`config.mk`:
```
export PLATFORM = ihp-sg13g2
export DESIGN_NAME = d16_decode
export DESIGN_NICKNAME = d
export VERILOG_FILES = /design/src/rtl/d16_pkg.sv /design/src/rtl/d16_scoreboard.sv /design/src/rtl/d16_decode.sv
export SDC_FILE = /design/constraint.sdc
export NUM_CORES = 1
export LEC_CHECK = 0
export ABC_AREA = 0
export ABC_CLOCK_PERIOD_IN_PS = 2400
export BUFFER_PORTS_ARGS = -buffer_cell sg13g2_buf_4
export CAP_MARGIN = 20
export CORE_MARGIN = 30
export CORE_UTILIZATION = 40
export DETAILED_ROUTE_END_ITERATION = 8
export PLACE_DENSITY_LB_ADDON = 0.2
export SLEW_MARGIN = 20
export SYNTH_ARGS = -nofsm -noshare
export SYNTH_HDL_FRONTEND = slang
export SYNTH_SLANG_ARGS = --single-unit
export TNS_END_PERCENT = 1
```
`constraint.sdc`:
```
create_clock -name sys_clk -period 2.4 [get_ports sys_clk]
set_input_delay 0.36 -clock sys_clk [delete_from_list [all_inputs] [get_ports sys_clk]]
set_output_delay 0.36 -clock sys_clk [all_outputs]
set_load 0.01 [all_outputs]
```
`src/rtl/d16_pkg.sv`:
```
// Shared definitions for the d16 decode stage: opcodes, instruction fields, widths,
// and the decoded-op record carried by the output register.
package d16_pkg;

  localparam int AW    = 4;
  localparam int DW    = 16;
  localparam int NREG  = 16;

  localparam int OP_LO = 12;
  localparam int RD_LO = 8;
  localparam int RA_LO = 4;
  localparam int RB_LO = 0;

  typedef enum logic [3:0] {
    OP_NOP   = 4'h0,
    OP_ADD   = 4'h1,
    OP_SUB   = 4'h2,
    OP_AND   = 4'h3,
    OP_OR    = 4'h4,
    OP_XOR   = 4'h5,
    OP_SHL   = 4'h6,
    OP_SHR   = 4'h7,
    OP_LDI   = 4'h8,
    OP_LD    = 4'h9,
    OP_ST    = 4'hA,
    OP_RSV_B = 4'hB,
    OP_RSV_C = 4'hC,
    OP_RSV_D = 4'hD,
    OP_RSV_E = 4'hE,
    OP_HALT  = 4'hF
  } op_e;

  typedef enum logic {ST_RUN, ST_HALTED} state_e;

  typedef struct packed {
    logic [3:0]    op;
    logic [AW-1:0] rd;
    logic          we;
    logic [DW-1:0] a;
    logic [DW-1:0] b;
  } dec_t;

endpackage

```
`src/rtl/d16_scoreboard.sv`:
```
// Pending-write mask: one bit per register, set when a writing op issues, cleared by
// the write-back bus. A set on the same register in the same cycle wins over the clear.
module d16_scoreboard
  import d16_pkg::*;
#(
  parameter int NREG = 16
) (
  input  logic          clk,
  input  logic          rst,
  input  logic          clr_en,
  input  logic [AW-1:0] clr_addr,
  input  logic          set_en,
  input  logic [AW-1:0] set_addr,
  input  logic [AW-1:0] look_a,
  input  logic [AW-1:0] look_b,
  output logic          pend_a,
  output logic          pend_b
);

  logic [NREG-1:0] sb, sb_nxt;

  always_comb begin
    sb_nxt = sb;
    if (clr_en) sb_nxt[clr_addr] = 1'b0;
    if (set_en) sb_nxt[set_addr] = 1'b1;
  end

  always_ff @(posedge clk) begin
    if (rst) sb <= '0;
    else     sb <= sb_nxt;
  end

  assign pend_a = sb[look_a];
  assign pend_b = sb[look_b];

endmodule

```
`src/rtl/d16_decode.sv`:
```
// Decode / operand-fetch stage in front of d16_registers, with RAW stall scoreboard.
// Optional write-back forwarding: define D16_DECODE_BYPASS_EN.
module d16_decode
  import d16_pkg::*;
#(
  parameter int NREG = 16,
  parameter int DW   = 16
) (
  input  logic          sys_clk,
  input  logic          sys_rst,
  input  logic          instr_valid,
  input  logic [DW-1:0] instr,
  output logic          instr_ready,
  output logic [3:0]    addr_a,
  output logic [3:0]    addr_b,
  input  logic [DW-1:0] qa,
  input  logic [DW-1:0] qb,
  input  logic          wb_valid,
  input  logic [3:0]    wb_addr,
  input  logic [DW-1:0] wb_data,
  output logic          out_valid,
  input  logic          out_ready,
  output logic [3:0]    out_op,
  output logic [3:0]    out_rd,
  output logic          out_we,
  output logic [DW-1:0] out_a,
  output logic [DW-1:0] out_b
  ,output logic         illegal,
  output logic          halted
);

  op_e           op;
  logic [AW-1:0] rd, ra, rb;
  logic [7:0]    imm8;
  logic          uses_ra, uses_rb, we, rsv, is_halt;
  logic          pend_a, pend_b, fwd_a, fwd_b, hazard, accept;
  logic [DW-1:0] opa, opb;
  dec_t          dec, out_q;
  state_e        state_q, state_d;

  assign op   = op_e'(instr[OP_LO +: 4]);
  assign rd   = instr[RD_LO +: AW];
  assign ra   = instr[RA_LO +: AW];
  assign rb   = instr[RB_LO +: AW];
  assign imm8 = instr[7:0];

  assign addr_a = ra;
  assign addr_b = rb;

  always_comb begin
    uses_ra = 1'b0;
    uses_rb = 1'b0;
    we      = 1'b0;
    rsv     = 1'b0;
    is_halt = 1'b0;
    case (op)
      OP_ADD, OP_SUB, OP_AND, OP_OR,
      OP_XOR, OP_SHL, OP_SHR: begin uses_ra = 1'b1; uses_rb = 1'b1; we = 1'b1; end
      OP_LDI:                 we = 1'b1;
      OP_LD:                  begin uses_ra = 1'b1; we = 1'b1; end
      OP_ST:                  begin uses_ra = 1'b1; uses_rb = 1'b1; end
      OP_RSV_B, OP_RSV_C,
      OP_RSV_D, OP_RSV_E:     rsv = 1'b1;
      OP_HALT:                is_halt = 1'b1;
      default:                ;
    endcase
  end

  // Forwarding covers the cycle where the register file has not yet taken the write.
`ifdef D16_DECODE_BYPASS_EN
  assign fwd_a = wb_valid && (wb_addr == ra);
  assign fwd_b = wb_valid && (wb_addr == rb);
`else
  assign fwd_a = 1'b0;
  assign fwd_b = 1'b0;
`endif

  assign opa = fwd_a ? wb_data : qa;
  assign opb = fwd_b ? wb_data : qb;

  assign hazard      = (uses_ra & pend_a & ~fwd_a) | (uses_rb & pend_b & ~fwd_b);
  assign instr_ready = (state_q == ST_RUN) & (~out_valid | out_ready) & ~hazard;
  assign accept      = instr_valid & instr_ready;

  d16_scoreboard #(.NREG(NREG)) u_sb (
    .clk      (sys_clk),
    .rst      (sys_rst),
    .clr_en   (wb_valid),
    .clr_addr (wb_addr),
    .set_en   (accept & we),
    .set_addr (rd),
    .look_a   (ra),
    .look_b   (rb),
    .pend_a   (pend_a),
    .pend_b   (pend_b)
  );

  // Reserved opcodes leave as a clean NOP; unused operand slots are zeroed.
  always_comb begin
    dec    = '0;
    dec.op = rsv ? 4'(OP_NOP) : 4'(op);
    dec.rd = rsv ? '0 : rd;
    dec.we = we;
    dec.a  = uses_ra ? opa : '0;
    if (op == OP_LDI)  dec.b = {{(DW-8){1'b0}}, imm8};
    else if (uses_rb)  dec.b = opb;
  end

  always_ff @(posedge sys_clk) begin
    if (sys_rst) begin
      out_q     <= '0;
      out_valid <= 1'b0;
      illegal   <= 1'b0;
    end else begin
      illegal <= accept & rsv;
      if (accept) begin
        out_q     <= dec;
        out_valid <= 1'b1;
      end else if (out_ready) begin
        out_valid <= 1'b0;
      end
    end
  end

  always_comb begin
    state_d = state_q;
    if (state_q == ST_RUN && accept && is_halt) state_d = ST_HALTED;
  end

  always_ff @(posedge sys_clk) begin
    if (sys_rst) state_q <= ST_RUN;
    else         state_q <= state_d;
  end

  assign halted = (state_q == ST_HALTED);
  assign out_op = out_q.op;
  assign out_rd = out_q.rd;
  assign out_we = out_q.we;
  assign out_a  = out_q.a;
  assign out_b  = out_q.b;

endmodule

```
# == After elaboration in Yosys (flattened, before gate mapping) ==
# Cells that the tools add are included.
# totals
regBits,60
input_bits,73
output_inout_bits,53
word_cells,76
# classes
order_cmp,6
eq_ne,15
n_mux,22
n_bitwise,15
reduce_logical,9
# ops
op,n
$mux W16,5
$eq A4 B4 Y1 const B,8
$lt A4 B5 Y1 const B,4
$reduce_or A9 Y1,2
$and A16 B16 Y16,1
$eq A4 B3 Y1 const B,4
$not A16 Y16,1
$or A16 B16 Y16,1
$mux W1,11
$bmux W1 S4,2
$demux W1 S4,2
$eq A4 B2 Y1 const B,2
$ge A4 B1 Y1 const B,2
$mux W4,2
$reduce_or A8 Y1,1
$and A1 B1 Y1,7
$eq A4 B1 Y1 const B,1
$logic_and A1 B1 Y1,4
$reduce_or A4 Y1,1
$not A1 Y1,3
$or A1 B1 Y1,2
$reduce_bool A2 Y1,1

# == Longest topological paths before layout ==
# Gate-level depths: netlist (run 1).
# logic_depth
depth_word,10
depth_mapped,10
depth_no_buf,6

# == Hierarchy ==
# A second synthesis (run 1) with hierarchy kept.
# hier_totals
cells_unflattened,348
area_unflattened_um2,6526.3
# modules_own_cells
module,instances,cells_each,area_each_um2,seq_area_each_um2
d16_decode,1,250,4675.7,2155.5
d16_scoreboard,1,98,1850.6,783.8

# == Worst setup path before layout (run 1) ==
# OpenSTA, ideal clock, no wires.
# synth_timing
path_type,input -> output
startpoint,input instr[1]
endpoint,output instr_ready
arrival_time_ns,1.300
required_time_ns,2.040
slack_ns,0.740
path_stages,8
n_path_buf,2
path_cell_list,buf_4 mux4_1 nor2_1 nor4_1 nor4_2 nand2_2 buf_4 inv_1
# synth_via
elab_chain_len,6
# synth_lines
item,line,text
start: declaration,d16_decode.sv:12,"input logic [DW-1:0] instr,"
$bmux W1 S4,d16_scoreboard.sv:34,assign pend_b = sb[look_b];
$mux W1 (implied by the code),d16_scoreboard.sv:34,
$and A1 B1 Y1,d16_decode.sv:81,assign hazard = (uses_ra & pend_a & ~fwd_a) | (uses_rb & pend_b & ~fwd_b);
$or A1 B1 Y1,d16_decode.sv:81,
$not A1 Y1,d16_decode.sv:82,assign instr_ready = (state_q == ST_RUN) & (~out_valid | out_ready) & ~hazard;
$and A1 B1 Y1,d16_decode.sv:82,
end: declaration,d16_decode.sv:13,"output logic instr_ready,"
# No other way between the ends. The select of a mux whose other input is x is not followed.

# == Worst setup path after layout (run 1) ==
# layout_timing
startpoint,input instr[0]
endpoint,output instr_ready
# Same word-level chain as after synthesis.

==> results, run 1 <==
- The post-cts repair resize count is 0.
- The register clock-pin slew on the reported worst setup and hold paths is 30 ps.
- The category of the critical setup timing path is in2out.
- A synthesized cell averages 16.5 um^2.
- The post-cts hold buffer count is 0.
- The worst voltage drop across the vdd grid is 0.0139 V.
- Counting cells, the worst reg-to-reg path comes to 7.
- The total of endpoints with negative setup slack in the final report is 0.
- The number of max-fanout violations in the final report is 1.
- The final estimated routing congestion in global placement is 0.524.
- Cells fill 53.5% of the core in the end.
- The row count is 34.
- The total track usage is 5.85%.
- The average vias per placed instance is 5.39.
- STA puts the critical path data arrival time at 1550 ps.
- After detailed routing, the Metal3 layer carries 6270 um of wire.
- The cell count after synthesis is 410.
- Dividing the detail-routed wire length by the instance count gives 26.4 um.
- The number of H-tree branching levels is 4.
- The Metal4 wire length is 173 um.
- The pre-antenna-repair detailed-routing pass consisted of 4 iterations.
- The routed design has 15600 um of wire.
- The highest metal layer with signal wires is Metal4.
- The largest net degree at the start of global routing is 17.
- For this run, the number of Yosys warnings is 1.
- The leftover overflow at the end of global routing is 0.
- The fraction of synthesized cell area taken by the top area cell type is 43.4%.
- Ranked by total cell area, the synthesized netlist is headed by dfrbpq_1 43%, mux2_1 12%, nor2b_1 7.5%.
- Measured along the y axis, the die boundary spans 190 um.
- The number of buffers created by CTS is 17.
- The number of antenna violations at the first check in global routing is 0.
- After routing, the total negative slack on setup checks comes to 0 ps.
- The tree is rooted in a buf_4.
- The clock latency of the later-clocked register in the worst-skew pair is 330 ps.
- Summed over all nets, the switching power comes to 494 uW.
- Counting distinct cell types in the post-synthesis netlist gives 33.
- Measured along the x axis, the die boundary spans 190 um.
- For this run, the register share of the synthesized area comes to 43.4%.
- The design internal power is 2.13 mW.
- The via count of the first global-routing pass came to 3354.
- Timing would allow up to 523 MHz.
- The sequential fraction of design power is 54.8%.
- The count of final max-slew check failures is 0.
- TritonCTS built the clock tree.
- Once detail routing completed, the nets flagged for antenna violations numbered 0.
- The headroom to the max-slew limit is 87.3%.
- Across the run, the number of max-cap violations was 0.
- Summed over all instances, the cell type with the most area after synthesis is dfrbpq_1.
- The first routing iteration left 149 violations.
- The flow ran to the end, but the final reports show violations.
- The tightest min-delay check is of the in2reg type.
- The Metal2 layer wirelength in the final routing is 9130 um.
- Cells with a size suffix above 1 make up 23.9% of the layout.
- The number of design rule violations left after detail routing is 0.
- The leakage power is 543 nW.
- The floorplan step defined a core boundary enclosing 16700 um^2.
- The share of total power in combinational logic is 14.7%.
- The worst setup path is captured at an output port.
- The depth of the worst hold-timing path is 3.
- The count of pins on the block boundary is 126.
- The clock share of power is 30.5%.
- The number of setup buffers added after CTS is 0.
- The power per cell area is 295 nW/um^2.
- The sink count of the clock tree is 60.
- The largest clock skew in the final design is 6.38 ps.
- For the finished layout, the period the worst path requires is 1910 ps.
- The first global-routing pass estimated 23400 um of wire.
- The period utilization is 79.6%.
- The design draws 2.63 mW.
- The number of failing hold endpoints at the final stage is 0.
- For this run, the leading register cell type out of synthesis is dfrbpq_1.
- The repair_antennas step left the layout with diodes totalling 0.
- The worst-margin pin slew is 318 ps.
- STA classifies the critical path startpoint as an input port.
- The maximum net fanout on the critical path is 7.
- The checks that failed: max-fanout violations.
- The tapcell count is 0.
- After synthesis the cells add up to 6770 um^2.
- The final layout contains 662 nets.
- Sorting the synthesized cells by how often they occur yields 60 x dfrbpq_1, 56 x nor2b_1, 43 x mux2_1.
- Net switching is 18.8% of the power.
- The area overhead of the layout relative to synthesis is 31.5%.
- The routed layout has 3186 vias.
- Once detailed placement completed, the half-perimeter wirelength came to 12800 um.
- The number of buffers added on ports is 109.
- The worst-case hold slack is 237 ps.
- The number of storage elements in the synthesis netlist is 60.
- The initial utilization of the core area, before any placement, comes to 40.7%.
- At the worst endpoint, the required time is 2040 ps.
- Setup repair after global routing left no endpoint under its margin.
- In this run the deepest clock path goes through 2 buffers.
- The overall die area is 36200 um^2.
- The most frequently used cell type in the post-synthesis netlist is dfrbpq_1.
[flip-flops by register name (all words and copies together), names as in the netlist]
signal / cells
out_b: 16
u_sb.sb: 16
out_op: 4
out_a: 16
halted: 1
out_we: 1
out_rd: 4
illegal: 1
out_valid: 1
[kinds of logic (layout without fill, tap and decap cells)]
| logic type | count (synthesis) | count (layout) | synth area share [%] |
|---|---|---|---|
| AO/OA/AOI/OAI | 61 | 61 | 8.73 |
| multiplexers | 45 | 45 | 12.6 |
| flip-flops | 60 | 60 | 43.4 |
| XOR/XNOR | 1 | 1 | 0.214 |
| buffers and inverters | 72 | 194 | 10.2 |
| AND/OR/NAND/NOR | 170 | 170 | 24.7 |
| other | 1 | 60 | 0.107 |
[per-layer routing]
layer   up-vias  GRT usage, %
Metal1     1743             -
Metal2     1394          15.6
Metal3       49          8.55
Metal4        0             0
Metal5        -             0
[critical path: stages]
cell and delay, ps:
buf_4 80, buf_1 150, mux2_1 200, o21ai_1 90, nor4_1 70, nor4_2 240, nand2_2 190, inv_1 70
buf_4 100
[through the flow]
step           setup slack [ps]  instances  cell area (um^2)
3_3_place_gp                482        570              8500
6_report                    489        591              8910
2_1_floorplan               740        469              7200
3_5_place_dp                424        570              8500
5_1_grt                     331        591              8910
4_1_cts                     456        591              8910
[cell type report]
class	count	area, um^2
inverters	32	174
flip-flops and latches	60	2940
clock buffers	17	392
multi-input cells	277	3140
repair buffers	141	1810
fillers	934	7740
tie cells	60	435
clock inverters	4	21.8
[cells in the final DEF (no fill, tap or decap), drive strengths merged]
| master | n |
|---|---|
| buf | 158 |
| dfrbpq | 60 |
| tiehi | 60 |
| nor2b | 56 |
| mux2 | 43 |
| nor3 | 42 |
| inv | 36 |
| o21ai | 36 |
| nand3 | 14 |
| nor2 | 12 |
| a21oi | 11 |
| a22oi | 9 |
| and3 | 9 |
| and2 | 8 |
| nand2b | 7 |
| nand2 | 7 |
| nor4 | 6 |
| nand4 | 4 |
| a21o | 4 |
| or2 | 3 |
| mux4 | 2 |
| and4 | 1 |
| nand3b | 1 |
| a221oi | 1 |
| xnor2 | 1 |
[power by group through the flow]
stage | clock network [mW] | logic (mW) | registers [mW]
2_1_floorplan | 0 | 0.248 | 1.46
3_3_place_gp | 0 | 0.384 | 1.45
3_5_place_dp | 0 | 0.390 | 1.45
4_1_cts | 0.820 | 0.392 | 1.44
5_1_grt | 0.863 | 0.422 | 1.44
6_report | 0.802 | 0.387 | 1.44
[worst paths after layout]
kind / from / end / slack [ps]
max: instr[0] / instr_ready / 490
min: instr[9] / u_sb.sb[14]$_SDFF_PP0_ / 240
max reg2reg: u_sb.sb[1]$_SDFF_PP0_ / out_b[15]$_SDFFE_PP0P_ / 890
min reg2reg: out_b[3]$_SDFFE_PP0P_ / out_b[3]$_SDFFE_PP0P_ / 300
No activity file was read; power rests on OpenSTA's default activity.
==> run 2: changes to the inputs <==
--- a/config.mk
+++ b/config.mk
@@ -5,8 +5,8 @@
 export SDC_FILE = /design/constraint.sdc
 export NUM_CORES = 1
 export LEC_CHECK = 0
-export ABC_AREA = 0
-export ABC_CLOCK_PERIOD_IN_PS = 2400
+export ABC_AREA = 1
+export ABC_CLOCK_PERIOD_IN_PS = 1800
 export BUFFER_PORTS_ARGS = -buffer_cell sg13g2_buf_4
 export CAP_MARGIN = 20
 export CORE_MARGIN = 30
==> constraint.sdc (replaced) <==
create_clock -name sys_clk -period 1.8 [get_ports sys_clk]
set_input_delay 0.27 -clock sys_clk [delete_from_list [all_inputs] [get_ports sys_clk]]
set_output_delay 0.27 -clock sys_clk [all_outputs]
set_load 0.01 [all_outputs]
==> run 2 against run 1 <==
The run still ends with max-fanout violations unresolved; sequential power increased by 33%; clock skew decreased by 0.75 ps; via count increased by 5.2%; flip-flop and latch count unchanged; combinational power increased by 12%; global-route usage increased by 0.43 points; sequential share of layout area increased by 1.9 points; critical endpoint unchanged; largest power group unchanged.
==> results, run 2 <==
- The tapcell count is 0 (unchanged).
- The worst voltage drop across the vdd grid is 0.00704 V (was 0.0139 V).
- The share of final-layout standard cells stronger than drive strength 1 came to 21.9% (was 23.9%).
- The detailed placer's ending HPWL is 12900 um (was 12800 um).
- The cell at the root of the clock tree is buf_4 (unchanged).
- The number of max-cap violations is 0 (unchanged).
- The worst slack at placement came to 136 ps (was 424 ps).
- The maximum net fanout on the critical path is 3 (was 7).
- The number of H-tree branching levels is 4 (unchanged).
- The number of setup buffers added after CTS was 0 (unchanged).
- The deepest clock path buffer count is 2 (unchanged).
- The biggest area consumer among synthesized cells is dfrbpq_1 (unchanged).
- The worst endpoint required time is 1530 ps (was 2040 ps).
- The leftover overflow at the end of global routing was 0 (unchanged).
- The cell count after synthesis is 420 (was 410).
- The nature of the critical path endpoint is an output port (unchanged).
- The number of inserted filler cells in the final layout is 851 (was 934).
- The post-cts hold buffer count is 0 (unchanged).
- Result of the run: finished with violations (unchanged).
- The number of placed instances, taps included is 595 (was 570).
- The setup TNS after final layout is 0 ps (unchanged).
- The area of the core is 14700 um^2 (was 16700 um^2).
- The vertical die dimension is 182 um (was 190 um).
- The number of antenna repair diodes came to 0 (unchanged).
- Most frequent cells after synthesis: 73 x o21ai_1, 66 x nand3_1, 63 x nand2_1 (was 60 x dfrbpq_1, 56 x nor2b_1, 43 x mux2_1).
- The sink count of the clock tree was 60 (unchanged).
- The overall die area is 33100 um^2 (was 36200 um^2).
- The type of element launching the critical path is a flip-flop (was input port).
- The leading register cell type out of synthesis is dfrbpq_1 (unchanged).
- The class of the tightest hold or removal check is in2reg (unchanged).
- The count of pins on the block boundary is 126 (unchanged).
- The area overhead of the layout relative to synthesis was 41.5% (was 31.5%).
- The vias after detailed routing is 3351 (was 3186).
- The leakage power is 439 nW (was 543 nW).
- The detailed-route wire length per cell was 25.0 um (was 26.4 um).
- The power per cell area is 404 nW/um^2 (was 295 nW/um^2).
- The worst setup slack after layout was 260 ps (was 489 ps).
- The post-cts repair resize count is 0 (unchanged).
- Unrepaired setup endpoints after global routing: no (unchanged).
- Most used cells in the layout excluding fill and tap cells: 110 x buf_4, 73 x o21ai_1, 66 x nand3_1 (was 110 x buf_4, 60 x dfrbpq_1, 60 x tiehi).
- The clock period minus worst slack is 1540 ps.
- The final design instance area without fill is 8420 um^2 (was 8910 um^2).
- The largest net degree at the start of global routing is 17 (unchanged).
- Largest cells by area after synthesis: dfrbpq_1 49%, o21ai_1 11%, nand3_1 10% (was dfrbpq_1 43%, mux2_1 12%, nor2b_1 7.5%).
- The first-pass GRT wire length is 23600 um (was 23400 um).
- The worst-margin pin slew is 383 ps (was 318 ps).
- The row count is 32 (was 34).
- The total track usage is 6.27% (was 5.85%).
- The area after detailed placement is 8000 um^2 (was 8500 um^2).
- The count of final max-slew check failures was 0 (unchanged).
- The total of endpoints with negative setup slack in the final report is 0 (unchanged).
- The category of the critical setup timing path is reg2out (was in2out).
- The number of nets in the final layout is 687 (was 662).
- The most frequently used cell type in the post-synthesis netlist is o21ai_1 (was dfrbpq_1).
- The number of failing hold endpoints at the final stage came to 0 (unchanged).
- The number of max-fanout violations in the final report came to 1 (unchanged).
- The count of nets left with antenna violations after detail routing is 0 (unchanged).
- The detailed-routing iteration count for the pre-antenna-repair pass is 4 (unchanged).
- The average instance area after synthesis is 14.2 um^2 (was 16.5 um^2).
- The period utilization is 85.5%.
- The DRC marker count from the first detailed-route iteration is 179 (was 149).
- The fraction of synthesized cell area taken by the top area cell type is 49.4% (was 43.4%).
- The sequential-to-total area share from yosys stat is 49.4% (was 43.4%).
- The register clock-pin slew on the reported worst setup and hold paths is 30 ps (about the same).
- The commonest non-fill, non-tap cell in the layout is buf_4 (unchanged).
- The data arrival at the endpoint of the critical path came to 1270 ps (was 1550 ps).
- The headroom to the max-slew limit came to 84.7% (was 87.3%).
- The area occupied by multi-input gates is 2580 um^2 (was 3140 um^2).
- Violated checks: max-fanout violations (unchanged).
- The final estimated routing congestion in global placement is 0.554 (was 0.524).
- The x dimension of the die was 182 um (was 190 um).
- The number of buffers created by CTS is 17 (unchanged).
- The overall routed net length is 15400 um (was 15600 um).
- The cell area after synthesis was 5950 um^2 (was 6770 um^2).
- The post-layout instance count excluding filler cells is 616 (was 591).
- The number of design rule violations left after detail routing is 0 (unchanged).
- The number of buffers added on ports was 109 (unchanged).
- The via count of the first global-routing pass came to 3476 (was 3354).
- The count of distinct cell types in the synthesized netlist is 22 (was 33).
- The area of all sequential standard cells was 2940 um^2 (unchanged).
- The average vias per placed instance is 5.44 (was 5.39).
- For this run, the top clock speed supported by timing is 650 MHz.
- The largest clock skew in the final design was 5.63 ps (was 6.38 ps).
- The number of antenna violations at the first check in global routing is 0 (unchanged).
- The starting density of the core is 40.5% (was 40.7%).
- The CTS tree is done (unchanged).
- The number of warnings printed during yosys synthesis came to 1 (unchanged).
- The number of storage elements in the synthesis netlist came to 60 (unchanged).
- The clock latency of the later-clocked register in the worst-skew pair is 330 ps (about the same).
## run 2: changes by cell type after synthesis, moves of 5 or more
| cell | before | now |
|---|---|---|
| o21ai_1 | 36 | 73 |
| nand2_1 | 5 | 63 |
| nor3_2 | 9 | 1 |
| nand3_1 | 14 | 66 |
| and3_1 | 9 | 0 |
| nor3_1 | 33 | 13 |
| mux2_1 | 43 | 0 |
| a21oi_1 | 11 | 29 |
| nor2b_1 | 56 | 10 |
| and2_1 | 8 | 0 |
| inv_1 | 32 | 27 |
| nor2_1 | 12 | 27 |
## run 2: logic make-up after synthesis
group,Yosys count,share of synthesized area (%)
AOI/OAI and AO/OA,112,17.4
buffers and inverters,60,7.02
DFF,60,49.4
other,1,0.122
and+or+nand+nor,187,26.0
## run 2: layout make-up
class | count | share of cell area (%)
flip-flops and latches | 60 | 34.9
multi-input cells | 299 | 30.7
repair buffers | 148 | 22.4
tie cells | 60 | 5.17
clock buffers | 17 | 4.66
inverters | 28 | 1.83
clock inverters | 4 | 0.259
## run 2: routing by layer
metal	wire [um]	GRT usage [%]	share of wire [%]	vias up
Metal1	-	-	-	1806
Metal2	8760	16.6	57	1502
Metal3	6370	9.33	41	43
Metal4	264	0	1.7	0
Metal5	0	0	0	-
## run 2: where the power goes
| part | internal, mW | switching (mW) |
|---|---|---|
| Clock | 0.674 | 0.380 |
| Combinational | 0.204 | 0.229 |
| Sequential | 1.89 | 0.0239 |
| Total | 2.77 | 0.633 |
## run 2: worst paths after layout
check,slack (ps),cells after the start,to,from
worst max-delay path,260,10,instr_ready,u_sb.sb[7]$_SDFF_PP0_
worst min-delay path,120,3,out_b[8]$_SDFFE_PP0P_,qb[8]
worst max register to register,370,13,u_sb.sb[14]$_SDFF_PP0_,u_sb.sb[7]$_SDFF_PP0_
worst min register to register,300,2,out_b[8]$_SDFFE_PP0P_,out_b[8]$_SDFFE_PP0P_
## run 2: per-stage QoR
step                hold WS, ps  total power, mW  utilization [%]
finish                      121             3.40             57.3
global route               94.9             3.54             57.3
CTS                         109             3.43             57.3
detailed placement          290             2.37             54.5
global placement            285             2.36             54.5
floorplan                   285             2.12                -
## run 2: critical path, cell delays in order (launching register included)
cell and delay (ps):
dfrbpq_1 200, nand2_1 50, nand3_1 100, nand2_1 70
nand2_1 50, nand3_1 50, nand2_1 60, nand2_1 40
nand2_1 80, nor2_1 120, buf_4 130
==> run 3: changes to the inputs <==
--- a/config.mk
+++ b/config.mk
@@ -7,7 +7,7 @@
 export LEC_CHECK = 0
 export ABC_AREA = 1
 export ABC_CLOCK_PERIOD_IN_PS = 1800
-export BUFFER_PORTS_ARGS = -buffer_cell sg13g2_buf_4
+export BUFFER_PORTS_ARGS = -buffer_cell sg13g2_buf_2
 export CAP_MARGIN = 20
 export CORE_MARGIN = 30
 export CORE_UTILIZATION = 40
==> run 3 against run 2 <==
The run still ends with max-fanout violations unresolved; flip-flop and latch count unchanged; count of clock-buffer cells in the layout unchanged; highest routed layer unchanged; worst hold slack better by 5.2 ps; largest cell class unchanged; first-iteration DRC count is 5.6% lower; combinational power shrank 12%; maximum frequency increased by 5.1%; sequential share of layout area rose by 2.5 points; worst setup slack improved by 75 ps; die area stayed put; non-clock buffer count unchanged.
==> results, run 3 (synthesis gave the netlist of run 2 again) <==
- The largest net degree at the start of global routing is 17 (unchanged).
- The nature of the critical path endpoint is an output port (unchanged).
- The sequential fraction of design power was 57.0% (was 56.3%).
- The worst-margin pin slew is 366 ps (was 383 ps).
- The number of failing hold endpoints at the final stage is 0 (unchanged).
- The overall routed net length came to 15400 um (unchanged).
- The net switching share of the total power is 19.0% (was 18.6%).
- Unrepaired setup endpoints after global routing: no (unchanged).
- The final estimated routing congestion in global placement is 0.554 (about the same).
- The CTS tree is done (unchanged).
- The number of H-tree branching levels came to 4 (unchanged).
- The average vias per placed instance was 5.46 (was 5.44).
- The data arrival at the endpoint of the critical path came to 1190 ps (was 1270 ps).
- The number of buffers created by CTS is 17 (unchanged).
- Most used cells in the layout excluding fill and tap cells: 113 x buf_2, 73 x o21ai_1, 66 x nand3_1 (was 110 x buf_4, 73 x o21ai_1, 66 x nand3_1).
- The count of nets left with antenna violations after detail routing was 0 (unchanged).
- The total of endpoints with negative setup slack in the final report was 0 (unchanged).
- The number of max-fanout violations in the final report is 1 (unchanged).
- The number of setup buffers added after CTS came to 0 (unchanged).
- The worst endpoint required time is 1530 ps (about the same).
- The number of antenna violations at the first check in global routing is 0 (unchanged).
- Violated checks: max-fanout violations (unchanged).
- The number of max-cap violations is 0 (unchanged).
- The post-cts repair resize count is 0 (unchanged).
- The via count of the first global-routing pass was 3450 (was 3476).
- The starting density of the core is 40.5% (unchanged).
- The area overhead of the layout relative to synthesis is 32.0% (was 41.5%).
- The area of all sequential standard cells came to 2940 um^2 (unchanged).
- The category of the critical setup timing path is reg2out (unchanged).
- The commonest non-fill, non-tap cell in the layout is buf_2 (was buf_4).
- The headroom to the max-slew limit was 85.4% (was 84.7%).
- The final total power is 3.35 mW (was 3.40 mW).
- The number of design rule violations left after detail routing is 0 (unchanged).
- The DRC marker count from the first detailed-route iteration was 169 (was 179).
- The total track usage came to 6.23% (was 6.27%).
- The class of the tightest hold or removal check is in2reg (unchanged).
- The area of the core is 14700 um^2 (unchanged).
- The share of final-layout standard cells stronger than drive strength 1 is 22.4% (was 21.9%).
- The final standard cell utilization of the core is 53.5% (was 57.3%).
- The count of final max-slew check failures is 0 (unchanged).
- The number of antenna repair diodes is 0 (unchanged).
- The x dimension of the die came to 182 um (unchanged).
- The period utilization was 81.4% (was 85.5%).
- The maximum net fanout on the critical path is 2 (was 3).
- The row count is 32 (unchanged).
- The achievable clock frequency was 683 MHz (was 650 MHz).
- The setup TNS after final layout is 0 ps (unchanged).
- The post-cts hold buffer count is 0 (unchanged).
- The leakage power is 460 nW (was 439 nW).
- The number of buffers added on ports is 109 (unchanged).
- The sink count of the clock tree is 60 (unchanged).
- The net switching power of the design is 636 uW (was 633 uW).
- The number of nets in the final layout was 687 (unchanged).
- The deepest clock path buffer count came to 2 (unchanged).
- The cell at the root of the clock tree is buf_4 (unchanged).
- The detailed-route wire length per cell is 25.0 um (unchanged).
- The count of pins on the block boundary is 126 (unchanged).
- The worst voltage drop across the vdd grid came to 0.00506 V (was 0.00704 V).
- The vias after detailed routing was 3366 (was 3351).
- The vertical die dimension is 182 um (unchanged).
- The type of element launching the critical path is a flip-flop (unchanged).
- The number of inserted filler cells in the final layout is 882 (was 851).
- The number of placed instances, taps included is 595 (unchanged).
- The largest clock skew in the final design came to 4.92 ps (was 5.63 ps).
- The share of total power in combinational logic is 11.4% (was 12.7%).
- The clock latency of the later-clocked register in the worst-skew pair is 330 ps (about the same).
- The design internal power is 2.72 mW (was 2.77 mW).
- The power per cell area came to 427 nW/um^2 (was 404 nW/um^2).
- The overall die area is 33100 um^2 (unchanged).
- The register clock-pin slew on the reported worst setup and hold paths is 30 ps (about the same).
- The post-layout instance count excluding filler cells is 616 (unchanged).
- The leftover overflow at the end of global routing was 0 (unchanged).
- The clock period minus worst slack is 1460 ps (was 1540 ps).
- Result of the run: finished with violations (unchanged).
- The detailed-routing iteration count for the pre-antenna-repair pass is 4 (unchanged).
- The area occupied by multi-input gates came to 2580 um^2 (unchanged).
- The tapcell count is 0 (unchanged).
- The clock share of power is 31.6% (was 31.0%).
- The first-pass GRT wire length is 23400 um (was 23600 um).
- The detailed placer's ending HPWL was 12800 um (was 12900 um).
[run 3: critical path, cell delays in order, from the launching register on]
cell and delay [ps]:
dfrbpq_1 190, inv_1 50, a21oi_1 70, o21ai_1 50
nand3_1 90, nand2_1 50, nand2_1 50, nand2_1 40
nand2_1 70, nor2_1 100, buf_2 120
[run 3: final cells by class]
type | instances | area share, %
inverters | 28 | 1.96
flip-flops and latches | 60 | 37.4
tie cells | 60 | 5.55
clock buffers | 17 | 4.99
multi-input cells | 299 | 32.9
clock inverters | 4 | 0.277
repair buffers | 148 | 16.9
[run 3: routing by layer]
metal | routed length [um] | vias to the layer above | track usage [%]
Metal1 | - | 1799 | -
Metal2 | 8740 | 1503 | 16.4
Metal3 | 6420 | 64 | 9.34
Metal4 | 229 | 0 | 0
Metal5 | 0 | - | 0
[run 3: through the flow]
step,instance area (um^2),setup WS (ps),hold WS [ps]
after floorplan,6380,423,285
after global placement,7440,139,281
after detailed placement,7440,89.9,286
after CTS,7850,303,111
after global routing,7850,178,102
final,7850,335,126
[run 3: power by group through the flow]
stage | clock, mW | sequential [mW] | combinational [mW]
floorplan | 0 | 1.94 | 0.186
global placement | 0 | 1.93 | 0.377
detailed placement | 0 | 1.93 | 0.382
CTS | 1.08 | 1.91 | 0.384
global route | 1.13 | 1.92 | 0.429
finish | 1.06 | 1.91 | 0.381
[run 3: worst paths after layout]
check,from,end,slack [ps],depth (start not counted)
max,u_sb.sb[9]$_SDFF_PP0_,instr_ready,340,10
min,qb[12],out_b[12]$_SDFFE_PP0P_,130,3
max reg2reg,u_sb.sb[10]$_SDFF_PP0_,out_b[0]$_SDFFE_PP0P_,380,12
min reg2reg,out_b[8]$_SDFFE_PP0P_,out_b[8]$_SDFFE_PP0P_,300,2
